--- src/rtl/isqrt_8bit_seq.sv ---
// isqrt_8bit_seq
// ---------------------------------------------------------------------------
// Sequential integer square root using the digit-by-digit restoring method.
// One root bit is retired per clock. For an operand x the block returns
// root = floor(sqrt(x)), rem = x - root^2 and perfect = (rem == 0).
//
// Ports
//   clk       in   1        rising-edge clock
//   rst       in   1        asynchronous, active-high reset
//   in_valid  in   1        operand offered on x
//   in_ready  out  1        block can accept an operand (IDLE)
//   x         in   WIDTH    unsigned operand, sampled on the accept edge only
//   out_valid out  1        root/rem/perfect hold a valid result
//   out_ready in   1        downstream consumes the result
//   root      out  WIDTH/2  floor(sqrt(x))
//   rem       out  WIDTH/2+1  x - root^2, range 0..2*root
//   perfect   out  1        rem == 0
//
// Timing: accept at edge k, out_valid high after edge k+WIDTH/2; results are
// held while out_valid && !out_ready; the block returns to IDLE on the edge
// that sees out_ready.
// ---------------------------------------------------------------------------
module isqrt_8bit_seq #(
  parameter int WIDTH = 8
) (
  input  logic               clk,
  input  logic               rst,
  input  logic               in_valid,
  output logic               in_ready,
  input  logic [WIDTH-1:0]   x,
  output logic               out_valid,
  input  logic               out_ready,
  output logic [WIDTH/2-1:0] root,
  output logic [WIDTH/2:0]   rem,
  output logic               perfect
);

  localparam int H  = WIDTH / 2;
  localparam int CW = (H > 1) ? $clog2(H) : 1;

  typedef enum logic [1:0] {
    IDLE = 2'd0,
    CALC = 2'd1,
    DONE = 2'd2
  } state_t;

  state_t          r_state;
  logic [WIDTH-1:0] r_x;    // operand, consumed two bits at a time from the top
  logic [H-1:0]    r_q;     // partial root
  logic [H-1:0]    r_r;     // partial remainder between iterations
  logic [CW-1:0]   r_cnt;   // iterations remaining after the current one

  // Datapath for one iteration, evaluated from the current registers.
  logic [H+1:0] w_r_sh;     // (r << 2) | next operand pair
  logic [H+1:0] w_trial;    // (q << 2) | 1
  logic [H+1:0] w_diff;
  logic         w_ge;
  logic [H:0]   w_r_nx;
  logic [H-1:0] w_q_nx;
  logic         w_unused_msb;

  assign w_r_sh  = {r_r, r_x[WIDTH-1 -: 2]};
  assign w_trial = {r_q, 2'b01};
  assign w_ge    = (w_r_sh >= w_trial);
  assign w_diff  = w_r_sh - w_trial;

  // The top bit of w_r_sh can only be set on the final iteration, and then
  // the trial value is always smaller, so the subtract path is taken and the
  // result (<= 2*root) fits in H+1 bits. Dropping the MSB is therefore safe.
  assign w_r_nx  = w_ge ? w_diff[H:0] : w_r_sh[H:0];
  assign w_q_nx  = (r_q << 1) | H'(w_ge);

  assign w_unused_msb = w_diff[H+1] ^ w_r_sh[H+1];

  always_ff @(posedge clk or posedge rst) begin
    if (rst) begin
      r_state   <= IDLE;
      r_x       <= '0;
      r_q       <= '0;
      r_r       <= '0;
      r_cnt     <= '0;
      in_ready  <= 1'b1;
      out_valid <= 1'b0;
      root      <= '0;
      rem       <= '0;
      perfect   <= 1'b0;
    end else begin
      case (r_state)
        IDLE: begin
          if (in_valid) begin
            r_x      <= x;
            r_q      <= '0;
            r_r      <= '0;
            r_cnt    <= CW'(H - 1);
            in_ready <= 1'b0;
            r_state  <= CALC;
          end
        end

        CALC: begin
          r_x <= r_x << 2;
          r_q <= w_q_nx;
          // Intermediate remainders stay below 2^H; only the final one
          // needs the extra bit, and it goes straight to rem.
          r_r <= w_r_nx[H-1:0];
          if (r_cnt == '0) begin
            root      <= w_q_nx;
            rem       <= w_r_nx;
            perfect   <= (w_r_nx == '0);
            out_valid <= 1'b1;
            r_state   <= DONE;
          end else begin
            r_cnt <= r_cnt - 1'b1;
          end
        end

        DONE: begin
          if (out_ready) begin
            out_valid <= 1'b0;
            in_ready  <= 1'b1;
            r_state   <= IDLE;
          end
        end

        default: begin
          out_valid <= 1'b0;
          in_ready  <= 1'b1;
          r_state   <= IDLE;
        end
      endcase
    end
  end

endmodule

--- config.mk ---
export PLATFORM = ihp-sg13g2
export DESIGN_NAME = isqrt_8bit_seq
export DESIGN_NICKNAME = d
export VERILOG_FILES = /design/src/rtl/isqrt_8bit_seq.sv
export SDC_FILE = /design/constraint.sdc
export NUM_CORES = 1
export LEC_CHECK = 0
export BUFFER_PORTS_ARGS = -buffer_cell sg13g2_buf_2
export CORE_ASPECT_RATIO = 1.4
export CORE_UTILIZATION = 50
export CTS_BUF_LIST = sg13g2_buf_8
export DETAILED_ROUTE_END_ITERATION = 8
export PLACE_DENSITY = 0.68
export SLEW_MARGIN = 0
export SYNTH_ARGS = -nofsm -noshare
export SYNTH_HDL_FRONTEND = slang
export SYNTH_SLANG_ARGS = --single-unit
--- constraint.sdc ---
create_clock -name clk -period 1.3 [get_ports clk]
set_input_delay 0.13 -clock clk [delete_from_list [all_inputs] [get_ports clk]]
set_output_delay 0.13 -clock clk [all_outputs]
set_load 0.05 [all_outputs]
==> results of run 1 <==
[report_power, final]
group | internal (mW) | switching, mW | total, mW
clock | 0.506 | 0.252 | 0.758
combinational | 0.756 | 1.12 | 1.88
sequential | 1.97 | 0.222 | 2.19
total | 3.23 | 1.60 | 4.83
[layer usage]
| metal | routed length (µm) | global-route usage [%] | share of wire [%] | up-vias |
|---|---|---|---|---|
| Metal2 | 3090 | 17.0 | 60 | 611 |
| Metal1 | - | - | - | 731 |
| Metal4 | 91 | 0 | 1.8 | 0 |
| Metal5 | 0 | 0 | 0 | - |
| Metal3 | 2000 | 8.87 | 39 | 22 |
[cells in the mapped netlist (2+ instances only)]
cell type / count / share of area [%]
sg13g2_a21oi_1: 11 / 3.3
sg13g2_buf_1: 4 / 0.97
sg13g2_nor2_1: 13 / 3.2
sg13g2_a22oi_1: 7 / 2.5
sg13g2_dfrbpq_1: 32 / 53
sg13g2_inv_1: 14 / 2.6
sg13g2_or3_1: 2 / 0.85
sg13g2_nor3_1: 3 / 0.91
sg13g2_and3_1: 2 / 0.85
sg13g2_and2_1: 9 / 2.7
sg13g2_nand3_1: 3 / 0.91
sg13g2_nand2b_1: 6 / 1.8
sg13g2_o21ai_1: 21 / 6.4
sg13g2_nand2_1: 17 / 4.1
sg13g2_mux2_1: 7 / 4.3
sg13g2_or2_1: 2 / 0.61
sg13g2_nor2b_1: 3 / 0.91
sg13g2_a21o_1: 3 / 1.3
sg13g2_buf_2: 2 / 0.61
sg13g2_nand4_1: 6 / 2.2
sg13g2_a221oi_1: 3 / 1.5
[sequential cells by signal, indices dropped and copies added, names as in the netlist]
name / count
r_state: 2
root: 4
perfect: 1
r_x: 8
out_valid: 1
r_q: 4
rem: 5
in_ready: 1
r_r: 4
r_cnt: 2
[through the flow]
step | total power, mW | std cells | utilization [%]
global route | 5.13 | 220 | 61.5
finish | 4.83 | 220 | 61.5
detailed placement | 4.06 | 210 | 57.5
global placement | 4.00 | 210 | 57.5
floorplan | 3.60 | 178 | -
CTS | 4.83 | 219 | 61.2
[final timing paths]
path | to | slack (ps) | cells after the start
setup / recovery | perfect | 90 | 6
hold / removal | r_x[0] | 150 | 3
setup reg to reg | perfect | 90 | 6
hold reg to reg | r_x[3] | 290 | 2
max in group asynchronous | root[2] | 690 | 4
min in group asynchronous | in_ready | 310 | 3
[final cells by class]
cell class / count / area share, %
Clock buffer: 9 / 6.13
Inverter: 14 / 2.20
Timing Repair Buffer: 40 / 10.2
Multi-Input combinational cell: 125 / 36.2
Sequential cell: 32 / 45.2
[timing repair]
action,4_1_cts,5_1_grt
endpoints found under the setup margin,0,1
setup buffers,0,1
gates resized for setup,0,1
[critical path: stages, from the launching register on]
cell and delay (ps):
sg13g2_dfrbpq_1 230, sg13g2_or3_1 170, sg13g2_a221oi_1 190, sg13g2_o21ai_1 80, sg13g2_a22oi_1 150, sg13g2_nand4_1 150, sg13g2_o21ai_1 110
[kinds of logic after synthesis]
group           after synthesis  synth area share [%]
compound gates               46                  15.5
buf+inv                      21                  5.65
xor+xnor                      1                 0.486
mux                           8                  4.92
simple gates                 70                  20.9
flops                        32                  52.5
==> flow_summary.rst, run 1 <==
.. list-table::
   :header-rows: 1

   * - Metric
     - Value
   * - Via count of the first global-routing pass
     - 1424
   * - Count of endpoints failing hold in the final timing report
     - 0
   * - Post-CTS clock slew at the launch and capture registers of the worst setup and hold paths
     - 20 ps
   * - Highest achievable clock rate
     - 830 MHz
   * - Final clock skew
     - 3.16 ps
   * - Number of design rule violations left after detail routing
     - 0
   * - Fillcell total
     - 310
   * - Buffer type at the clock tree root
     - sg13g2_buf_8
   * - Pins over their slew limit
     - 0
   * - Total global routing overflow
     - 0
   * - Clock tree from TritonCTS
     - done
   * - Number of distinct standard cells referenced by the synthesized netlist
     - 29
   * - Post-layout min period
     - 1210 ps
   * - Setup TNS
     - 0 ps
   * - Antenna Violating Nets Remaining
     - 0
   * - Post-layout net count
     - 234
   * - Proportion of synthesized chip area in sequential cells
     - 52.5%
   * - Drt via density
     - 6.20
   * - Startpoint of the most critical setup path
     - r_q[0]
   * - Final setup violation count
     - 0
   * - Number of nets in the synthesized netlist
     - 190
   * - Clock buffer count from CTS
     - 9
   * - Initial antenna violation count
     - 0
   * - Commonest non-fill, non-tap cells in the layout
     - sg13g2_dfrbpq_1, sg13g2_buf_2, sg13g2_o21ai_1
   * - Crit path DAT
     - 1240 ps
   * - Area of the core
     - 0.00563 mm²
   * - Vertical extent of the die
     - 126 µm
   * - Period Utilization, post-route
     - 92.7%
   * - GRT Util Overall
     - 6.27%
   * - Post-place setup slack
     - 122 ps
   * - Full die area
     - 0.0127 mm²
   * - Final routed wirelength across all metal layers
     - 5180 µm
   * - Gate count after technology mapping
     - 178
   * - RD Place Congestion
     - 0.474
   * - Headroom to the max-slew limit
     - 90.1%
   * - Die W
     - 100 µm
   * - Final setup margin
     - 94.6 ps
   * - Power density of the placed cells
     - 1390 mW/mm²
   * - Yosys warning count
     - 1
   * - Launch point of the worst reg-to-reg path
     - r_q[0]
   * - Number of levels in the clock H-tree
     - 3
   * - Outcome
     - completed
   * - First-pass GRT wire length
     - 8680 µm
   * - 1st-pass router iterations
     - 4
   * - Most common cell after layout, fill and taps aside
     - sg13g2_dfrbpq_1
   * - Combined flip-flop and latch cell area
     - 0.00157 mm²
   * - Setup repair after global routing missed its margin
     - false
   * - MaxCap Viol Count
     - 0
   * - Number of I/O pins
     - 24
   * - Critical path launch point type
     - flop
   * - Post-detailed-placement cell area
     - 0.00324 mm²
   * - Max FO, Critical Path
     - 8
   * - Hold buffers post-CTS
     - 0
   * - Flop and latch count out of synthesis
     - 32
   * - Required arrival time at the worst endpoint
     - 1340 ps
   * - Post-Route Hold Slack
     - 150 ps
   * - Final routed wire length divided by cell count
     - 23.6 µm
   * - Top_reg_cell synth
     - sg13g2_dfrbpq_1
   * - Mean Syn Cell Area
     - 16.8 µm²
   * - Number of max-fanout violations in the final report
     - 0
   * - Buffer depth of the longest clock path
     - 2
   * - Critical Path Sink Type
     - flop
   * - Starting DRC count in detailed routing
     - 78
   * - Worst skew pair latency
     - 170 ps
   * - Hpwl dp
     - 4070 µm
   * - Quantity of I/O buffers inserted on ports
     - 23
   * - Synthesis-to-layout area growth
     - 16.1%
   * - Peak supply drop
     - 11800 µV
   * - Worst-Margin Slew
     - 248 ps
   * - Proportion of layout cells with a drive suffix above 1
     - 19.1%
   * - Launch instance of the worst min-delay path
     - x[0]
   * - Largest net degree at the start of global routing
     - 9
   * - Vias post-DR
     - 1364
   * - Design Area, Final
     - 0.00347 mm²
   * - Clock Sinks
     - 32
   * - Area of combinational cells with multiple inputs
     - 0.00126 mm²
   * - Site row count
     - 23
   * - Class of the most critical setup path
     - flop to flop
   * - Starting Density
     - 53.0%
   * - Synthesized cell area
     - 0.00298 mm²
   * - Antenna diode count
     - 0
   * - Number of well taps
     - 0
   * - Leakage
     - 152 nW
   * - Worst min-delay path category
     - input port to flop
Note: power is estimated with default switching activity, not from simulation.
==> run 2, diff against run 1 <==
- CORE_ASPECT_RATIO: 1.4 -> unset
- CTS_CLUSTER_DIAMETER: unset -> 60
==> run 2 against run 1 <==
Sequential power barely moved. Critical path depth did not move. Cell area decreased by 1.2%. Register-to-register slack got worse by 20 ps. Die area decreased by 0.61%. Clock power is essentially flat. Global-route usage about the same. Highest routed layer unchanged.
==> flow_summary.rst, run 2 (synthesis results as in run 1) <==
.. list-table::
   :header-rows: 1

   * - Metric
     - Value
   * - Largest net degree at the start of global routing
     - 9 (unchanged)
   * - Power density of the placed cells
     - 1400 mW/mm² (was 1390 mW/mm²)
   * - Buffer depth of the longest clock path
     - 2 (unchanged)
   * - Metal4 routed WL
     - 60 µm (was 91 µm)
   * - Hpwl dp
     - 4020 µm (was 4070 µm)
   * - Via count of the first global-routing pass
     - 1414 (was 1424)
   * - Vias post-DR
     - 1334 (was 1364)
   * - Period Utilization, post-route
     - 93.9% (was 92.7%)
   * - Class of the most critical setup path
     - flop to flop (unchanged)
   * - Final routed wire length divided by cell count
     - 23.6 µm (about the same)
   * - Headroom to the max-slew limit
     - 88.9% (was 90.1%)
   * - Clock network power share
     - 15.9% (was 15.7%)
   * - Post-layout min period
     - 1220 ps (was 1210 ps)
   * - Switch share
     - 33.3% (was 33.1%)
   * - Sequential group share of total power
     - 45.6% (was 45.4%)
   * - Final routed wirelength across all metal layers
     - 5150 µm (was 5180 µm)
   * - Number of max-fanout violations in the final report
     - 0 (unchanged)
   * - Starting DRC count in detailed routing
     - 96 (was 78)
   * - RD Place Congestion
     - 0.474 (about the same)
   * - Commonest non-fill, non-tap cells in the layout
     - sg13g2_dfrbpq_1, sg13g2_buf_2, sg13g2_o21ai_1 (unchanged)
   * - Post-Route Hold Slack
     - 165 ps (was 150 ps)
   * - 1st-pass router iterations
     - 4 (unchanged)
   * - Area of combinational cells with multiple inputs
     - 0.00125 mm² (was 0.00126 mm²)
   * - Clock buffer count from CTS
     - 9 (unchanged)
   * - Peak supply drop
     - 11700 µV (was 11800 µV)
   * - Required arrival time at the worst endpoint
     - 1340 ps (about the same)
   * - Combined flip-flop and latch cell area
     - 0.00157 mm² (unchanged)
   * - Quantity of I/O buffers inserted on ports
     - 23 (unchanged)
   * - Fillcell total
     - 315 (was 310)
   * - Final setup margin
     - 79.4 ps (was 94.6 ps)
   * - Total global routing overflow
     - 0 (unchanged)
   * - Number of I/O pins
     - 24 (unchanged)
   * - Worst skew pair latency
     - 170 ps (about the same)
   * - Gate power share
     - 38.6% (was 38.9%)
   * - Vertical extent of the die
     - 112 µm (was 126 µm)
   * - Drt via density
     - 6.12 (was 6.20)
   * - Critical Path Sink Type
     - flop (unchanged)
   * - Highest achievable clock rate
     - 819 MHz (was 830 MHz)
   * - Internal power summed over all cells
     - 3.20 mW (was 3.23 mW)
   * - Site row count
     - 20 (was 23)
   * - Initial antenna violation count
     - 0 (unchanged)
   * - Antenna Violating Nets Remaining
     - 0 (unchanged)
   * - Registers with the highest flip-flop counts
     - r_x (8), rem (5) (unchanged)
   * - Leakage
     - 168 nW (was 152 nW)
   * - Pins over their slew limit
     - 0 (unchanged)
   * - Number of well taps
     - 0 (unchanged)
   * - Setup repair after global routing missed its margin
     - false (unchanged)
   * - Cell with the most instances on the worst path
     - sg13g2_o21ai_1 (unchanged)
   * - Most common cell after layout, fill and taps aside
     - sg13g2_dfrbpq_1 (unchanged)
   * - Post-layout net count
     - 232 (was 234)
   * - Worst min-delay path category
     - input port to flop (unchanged)
   * - MaxCap Viol Count
     - 0 (unchanged)
   * - Proportion of layout cells with a drive suffix above 1
     - 17.4% (was 19.1%)
   * - Final clock skew
     - 2.69 ps (was 3.16 ps)
   * - Number of levels in the clock H-tree
     - 3 (unchanged)
   * - Number of design rule violations left after detail routing
     - 0 (unchanged)
   * - Critical Path Max Stage Delay
     - 230 ps (about the same)
   * - Largest register FFs
     - 8 (unchanged)
   * - Critical Path, Cell by Cell
     - or3_1 -> a221oi_1 -> o21ai_1 -> a22oi_1 -> nand4_1 -> o21ai_1 (unchanged)
   * - Critical path launch point type
     - flop (unchanged)
   * - Slowest library cell on the worst path
     - sg13g2_dfrbpq_1 (unchanged)
   * - Hold buffers post-CTS
     - 0 (unchanged)
   * - Area of the core
     - 0.00581 mm² (was 0.00563 mm²)
   * - Clock tree from TritonCTS
     - done (unchanged)
   * - Final setup violation count
     - 0 (unchanged)
   * - Register ranked first by flip-flop count
     - r_x (unchanged)
   * - GRT Util Overall
     - 6.31% (was 6.27%)
   * - Wl on Metal2
     - 2980 µm (was 3090 µm)
   * - Buffer type at the clock tree root
     - sg13g2_buf_8 (unchanged)
   * - Count of endpoints failing hold in the final timing report
     - 0 (unchanged)
   * - Crit path DAT
     - 1260 ps (was 1240 ps)
   * - Amount of wire on Metal3 after detailed routing
     - 2110 µm (was 2000 µm)
   * - Outcome
     - completed (unchanged)
   * - Post-place setup slack
     - 117 ps (was 122 ps)
   * - Antenna diode count
     - 0 (unchanged)
   * - Switching power of the nets
     - 1.60 mW (about the same)
   * - Max FO, Critical Path
     - 8 (unchanged)
   * - First-pass GRT wire length
     - 8650 µm (was 8680 µm)
   * - Worst-Margin Slew
     - 278 ps (was 248 ps)
   * - Starting Density
     - 51.4% (was 53.0%)
   * - Full die area
     - 0.0126 mm² (was 0.0127 mm²)
   * - Clock Sinks
     - 32 (unchanged)
   * - Die W
     - 112 µm (was 100 µm)
   * - Post-CTS clock slew at the launch and capture registers of the worst setup and hold paths
     - 20 ps (about the same)
   * - Setup TNS
     - 0 ps (unchanged)
   * - Synthesis-to-layout area growth
     - 14.7% (was 16.1%)
[run 2: changes by cell type in the layout (fill, tap and decap cells not counted), sizes merged]
cell  previous run  this run
buf             49        47
[run 2: power by group through the flow]
stage	logic (mW)	clock network, mW	registers, mW
after global placement	1.79	0	2.18
after floorplan	1.21	0	2.38
after detailed placement	1.82	0	2.20
after global routing	2.06	0.825	2.23
after CTS	1.83	0.780	2.19
final	1.85	0.761	2.19
[run 2: path summary, 6_finish.rpt]
path	end	from	cells after the start	slack, ps
setup / recovery	perfect	r_q[0]	6	80
hold / removal	r_x[1]	x[1]	3	160
setup reg to reg	perfect	r_q[0]	6	80
hold reg to reg	r_x[3]	r_x[3]	2	280
max in group asynchronous	root[3]	rst	3	690
min in group asynchronous	r_x[4]	rst	2	310
[run 2: worst max-delay path: cells and delay by family, from the launching register on]
kind / cells / cell delay, ps
AOI/OAI and AO/OA: 4 / 550
and+or+nand+nor: 2 / 320
DFF: 1 / 230
[run 2: area by class of cell]
cell class	count	share of cell area [%]
Sequential cell	32	45.8
Multi-Input combinational cell	125	36.5
Clock buffer	9	6.20
Timing Repair Buffer	38	9.33
Inverter	14	2.23
[run 2: repair_timing]
item | 4_1_cts | 5_1_grt
endpoints found under the setup margin | 0 | 1
setup buffers | 0 | 1
resized for setup | 0 | 0
[run 2: per-stage QoR]
step / util, % / area [µm²] / std cells / power (mW)
after CTS: 58.8 / 3410 / 217 / 4.80
after floorplan: - / 2980 / 178 / 3.60
after detailed placement: 55.2 / 3200 / 208 / 4.02
final: 59.0 / 3420 / 218 / 4.80
after global placement: 55.2 / 3200 / 208 / 3.97
after global routing: 59.0 / 3420 / 218 / 5.11
[run 2: per-layer routing]
metal,track usage (%),vias to the layer above,part of all wire [%]
Metal1,-,726,-
Metal2,16.8,591,58
Metal3,9.30,17,41
Metal4,0.116,0,1.2
Metal5,0,-,0
==> run 3, diff against run 2 <==
- RECOVER_POWER: unset -> 100
==> run 3 against run 2 <==
First-iteration DRC count down 5.2%. Clock power about the same. Cell count unchanged. Utilization down 0.38 points. Largest cell class unchanged. Global-route usage unchanged. Total power is 0.79% lower. Die area unchanged. Register-to-register slack hardly changed. Wire length about the same. Clock skew barely moved. Worst setup slack better by 0.71 ps. Largest power group unchanged.
==> flow_summary.rst, run 3 (synthesis results as in run 1) <==
.. list-table::
   :header-rows: 1

   * - Metric
     - Value
   * - Critical Path Sink Type
     - flop (unchanged)
   * - MaxCap Viol Count
     - 0 (unchanged)
   * - Most common cell after layout, fill and taps aside
     - sg13g2_dfrbpq_1 (unchanged)
   * - Number of I/O pins
     - 24 (unchanged)
   * - Placed Instances
     - 208 (unchanged)
   * - Starting DRC count in detailed routing
     - 91 (was 96)
   * - Crit path DAT
     - 1260 ps (about the same)
   * - Setup repair after global routing missed its margin
     - false (unchanged)
   * - Required arrival time at the worst endpoint
     - 1340 ps (about the same)
   * - Number of design rule violations left after detail routing
     - 0 (unchanged)
   * - Register ranked first by flip-flop count
     - r_x (unchanged)
   * - Antenna diode count
     - 0 (unchanged)
   * - Outcome
     - completed (unchanged)
   * - Number of gates resized after CTS
     - 0 (unchanged)
   * - Final setup violation count
     - 0 (unchanged)
   * - Max FO, Critical Path
     - 8 (unchanged)
   * - Clock buffer count from CTS
     - 9 (unchanged)
   * - GRT Util Overall
     - 6.31% (unchanged)
   * - Initial antenna violation count
     - 0 (unchanged)
   * - Quantity of I/O buffers inserted on ports
     - 23 (unchanged)
   * - Hpwl dp
     - 4020 µm (unchanged)
   * - Wl on Metal2
     - 2960 µm (was 2980 µm)
   * - Starting Density
     - 51.4% (unchanged)
   * - Area of the core
     - 0.00581 mm² (unchanged)
   * - RD Place Congestion
     - 0.474 (unchanged)
   * - R2R Setup Slk
     - 80 ps (about the same)
   * - Pins over their slew limit
     - 0 (unchanged)
   * - Synthesis-to-layout area growth
     - 14.0% (was 14.7%)
   * - Vias post-DR
     - 1340 (was 1334)
   * - Final routed wire length divided by cell count
     - 23.6 µm (about the same)
   * - Vertical extent of the die
     - 112 µm (unchanged)
   * - Site row count
     - 20 (unchanged)
   * - Metal4 routed WL
     - 68 µm (was 60 µm)
   * - Setup TNS
     - 0 ps (unchanged)
   * - First-pass GRT wire length
     - 8650 µm (unchanged)
   * - Via count of the first global-routing pass
     - 1414 (unchanged)
   * - Commonest non-fill, non-tap cells in the layout
     - sg13g2_dfrbpq_1, sg13g2_buf_1, sg13g2_o21ai_1 (was sg13g2_dfrbpq_1, sg13g2_buf_2, sg13g2_o21ai_1)
   * - Total global routing overflow
     - 0 (unchanged)
   * - Leakage
     - 168 nW (about the same)
   * - Class of the most critical setup path
     - flop to flop (unchanged)
   * - Final routed wirelength across all metal layers
     - 5150 µm (about the same)
   * - Worst-Margin Slew
     - 278 ps (about the same)
   * - Number of well taps
     - 0 (unchanged)
   * - Buffer depth of the longest clock path
     - 2 (unchanged)
   * - 1st-pass router iterations
     - 4 (unchanged)
   * - Largest net degree at the start of global routing
     - 9 (unchanged)
   * - Die W
     - 112 µm (unchanged)
   * - Buffer type at the clock tree root
     - sg13g2_buf_8 (unchanged)
   * - Post-layout net count
     - 232 (unchanged)
   * - Post-CTS clock slew at the launch and capture registers of the worst setup and hold paths
     - 20 ps (about the same)
   * - Power density of the placed cells
     - 1400 mW/mm² (about the same)
   * - Proportion of layout cells with a drive suffix above 1
     - 11.9% (was 17.4%)
   * - Post-place setup slack
     - 117 ps (unchanged)
   * - Registers with the highest flip-flop counts
     - r_x (8), rem (5) (unchanged)
   * - Final setup margin
     - 80.1 ps (was 79.4 ps)
   * - Worst min-delay path category
     - input port to flop (unchanged)
   * - Highest achievable clock rate
     - 820 MHz (was 819 MHz)
   * - Critical path launch point type
     - flop (unchanged)
   * - Peak supply drop
     - 13200 µV (was 11700 µV)
   * - Drt via density
     - 6.15 (was 6.12)
   * - Full die area
     - 0.0126 mm² (unchanged)
   * - Clock Sinks
     - 32 (unchanged)
   * - Headroom to the max-slew limit
     - 88.9% (unchanged)
   * - Number of levels in the clock H-tree
     - 3 (unchanged)
   * - Amount of wire on Metal3 after detailed routing
     - 2120 µm (was 2110 µm)
   * - Count of endpoints failing hold in the final timing report
     - 0 (unchanged)
   * - Largest register FFs
     - 8 (unchanged)
   * - Final clock skew
     - 2.69 ps (about the same)
   * - Worst skew pair latency
     - 170 ps (about the same)
   * - Post-Route Hold Slack
     - 165 ps (about the same)
   * - Antenna Violating Nets Remaining
     - 0 (unchanged)
   * - Clock tree from TritonCTS
     - done (unchanged)
   * - Number of max-fanout violations in the final report
     - 0 (unchanged)
   * - Number of non-filler instances in the completed layout
     - 218 (unchanged)
   * - Post-layout min period
     - 1220 ps (about the same)
   * - Period Utilization, post-route
     - 93.8% (was 93.9%)
-- run 3: changes by cell type in the layout (fill, tap and decap cells not counted) --
cell and change:
sg13g2_buf_1 +12, sg13g2_buf_2 -12
-- run 3: layout make-up --
cell class              count  area [µm²]
clock buffers               9         212
fillers                   322        2400
inverters                  14        76.2
multi-input cells         125        1250
flip-flops and latches     32        1570
repair buffers             38         298
-- run 3: through the flow --
step / power [mW] / util (%) / instance area [µm²]
2_1_floorplan: 3.60 / - / 2980
3_3_place_gp: 3.97 / 55.2 / 3200
3_5_place_dp: 4.02 / 55.2 / 3200
4_1_cts: 4.80 / 58.8 / 3410
5_1_grt: 5.07 / 58.6 / 3400
6_report: 4.76 / 58.6 / 3400
-- run 3: worst max-delay path, stage by stage (launching register included) --
cell	delay (ps)
sg13g2_dfrbpq_1	230
sg13g2_or3_1	170
sg13g2_a221oi_1	210
sg13g2_o21ai_1	90
sg13g2_a22oi_1	140
sg13g2_nand4_1	150
sg13g2_o21ai_1	110
-- run 3: path summary, 6_finish.rpt --
kind | from | endpoint | depth (start not counted)
setup reg to reg | r_q[0] | perfect | 6
hold reg to reg | r_x[3] | r_x[3] | 2
hold / removal | x[1] | r_x[1] | 3
max in group asynchronous | rst | root[3] | 3
setup / recovery | r_q[0] | perfect | 6
min in group asynchronous | rst | r_x[4] | 2
-- run 3: metal layers --
layer / part of all wire, % / track usage (%) / up-vias
Metal4: 1.3 / 0.116 / 0
Metal5: 0 / 0 / -
Metal3: 41 / 9.30 / 21
Metal2: 58 / 16.8 / 593
Metal1: - / - / 726
-- run 3: repair_timing --
action | CTS | global route
setup buffers | 0 | 1
setup endpoints to repair | 0 | 1
hold buffers | 0 | 0
-- run 3: report_power, final --
part | switching [mW] | internal [mW] | total [mW]
logic | 1.12 | 0.690 | 1.81
clock network | 0.255 | 0.506 | 0.761
registers | 0.217 | 1.97 | 2.18
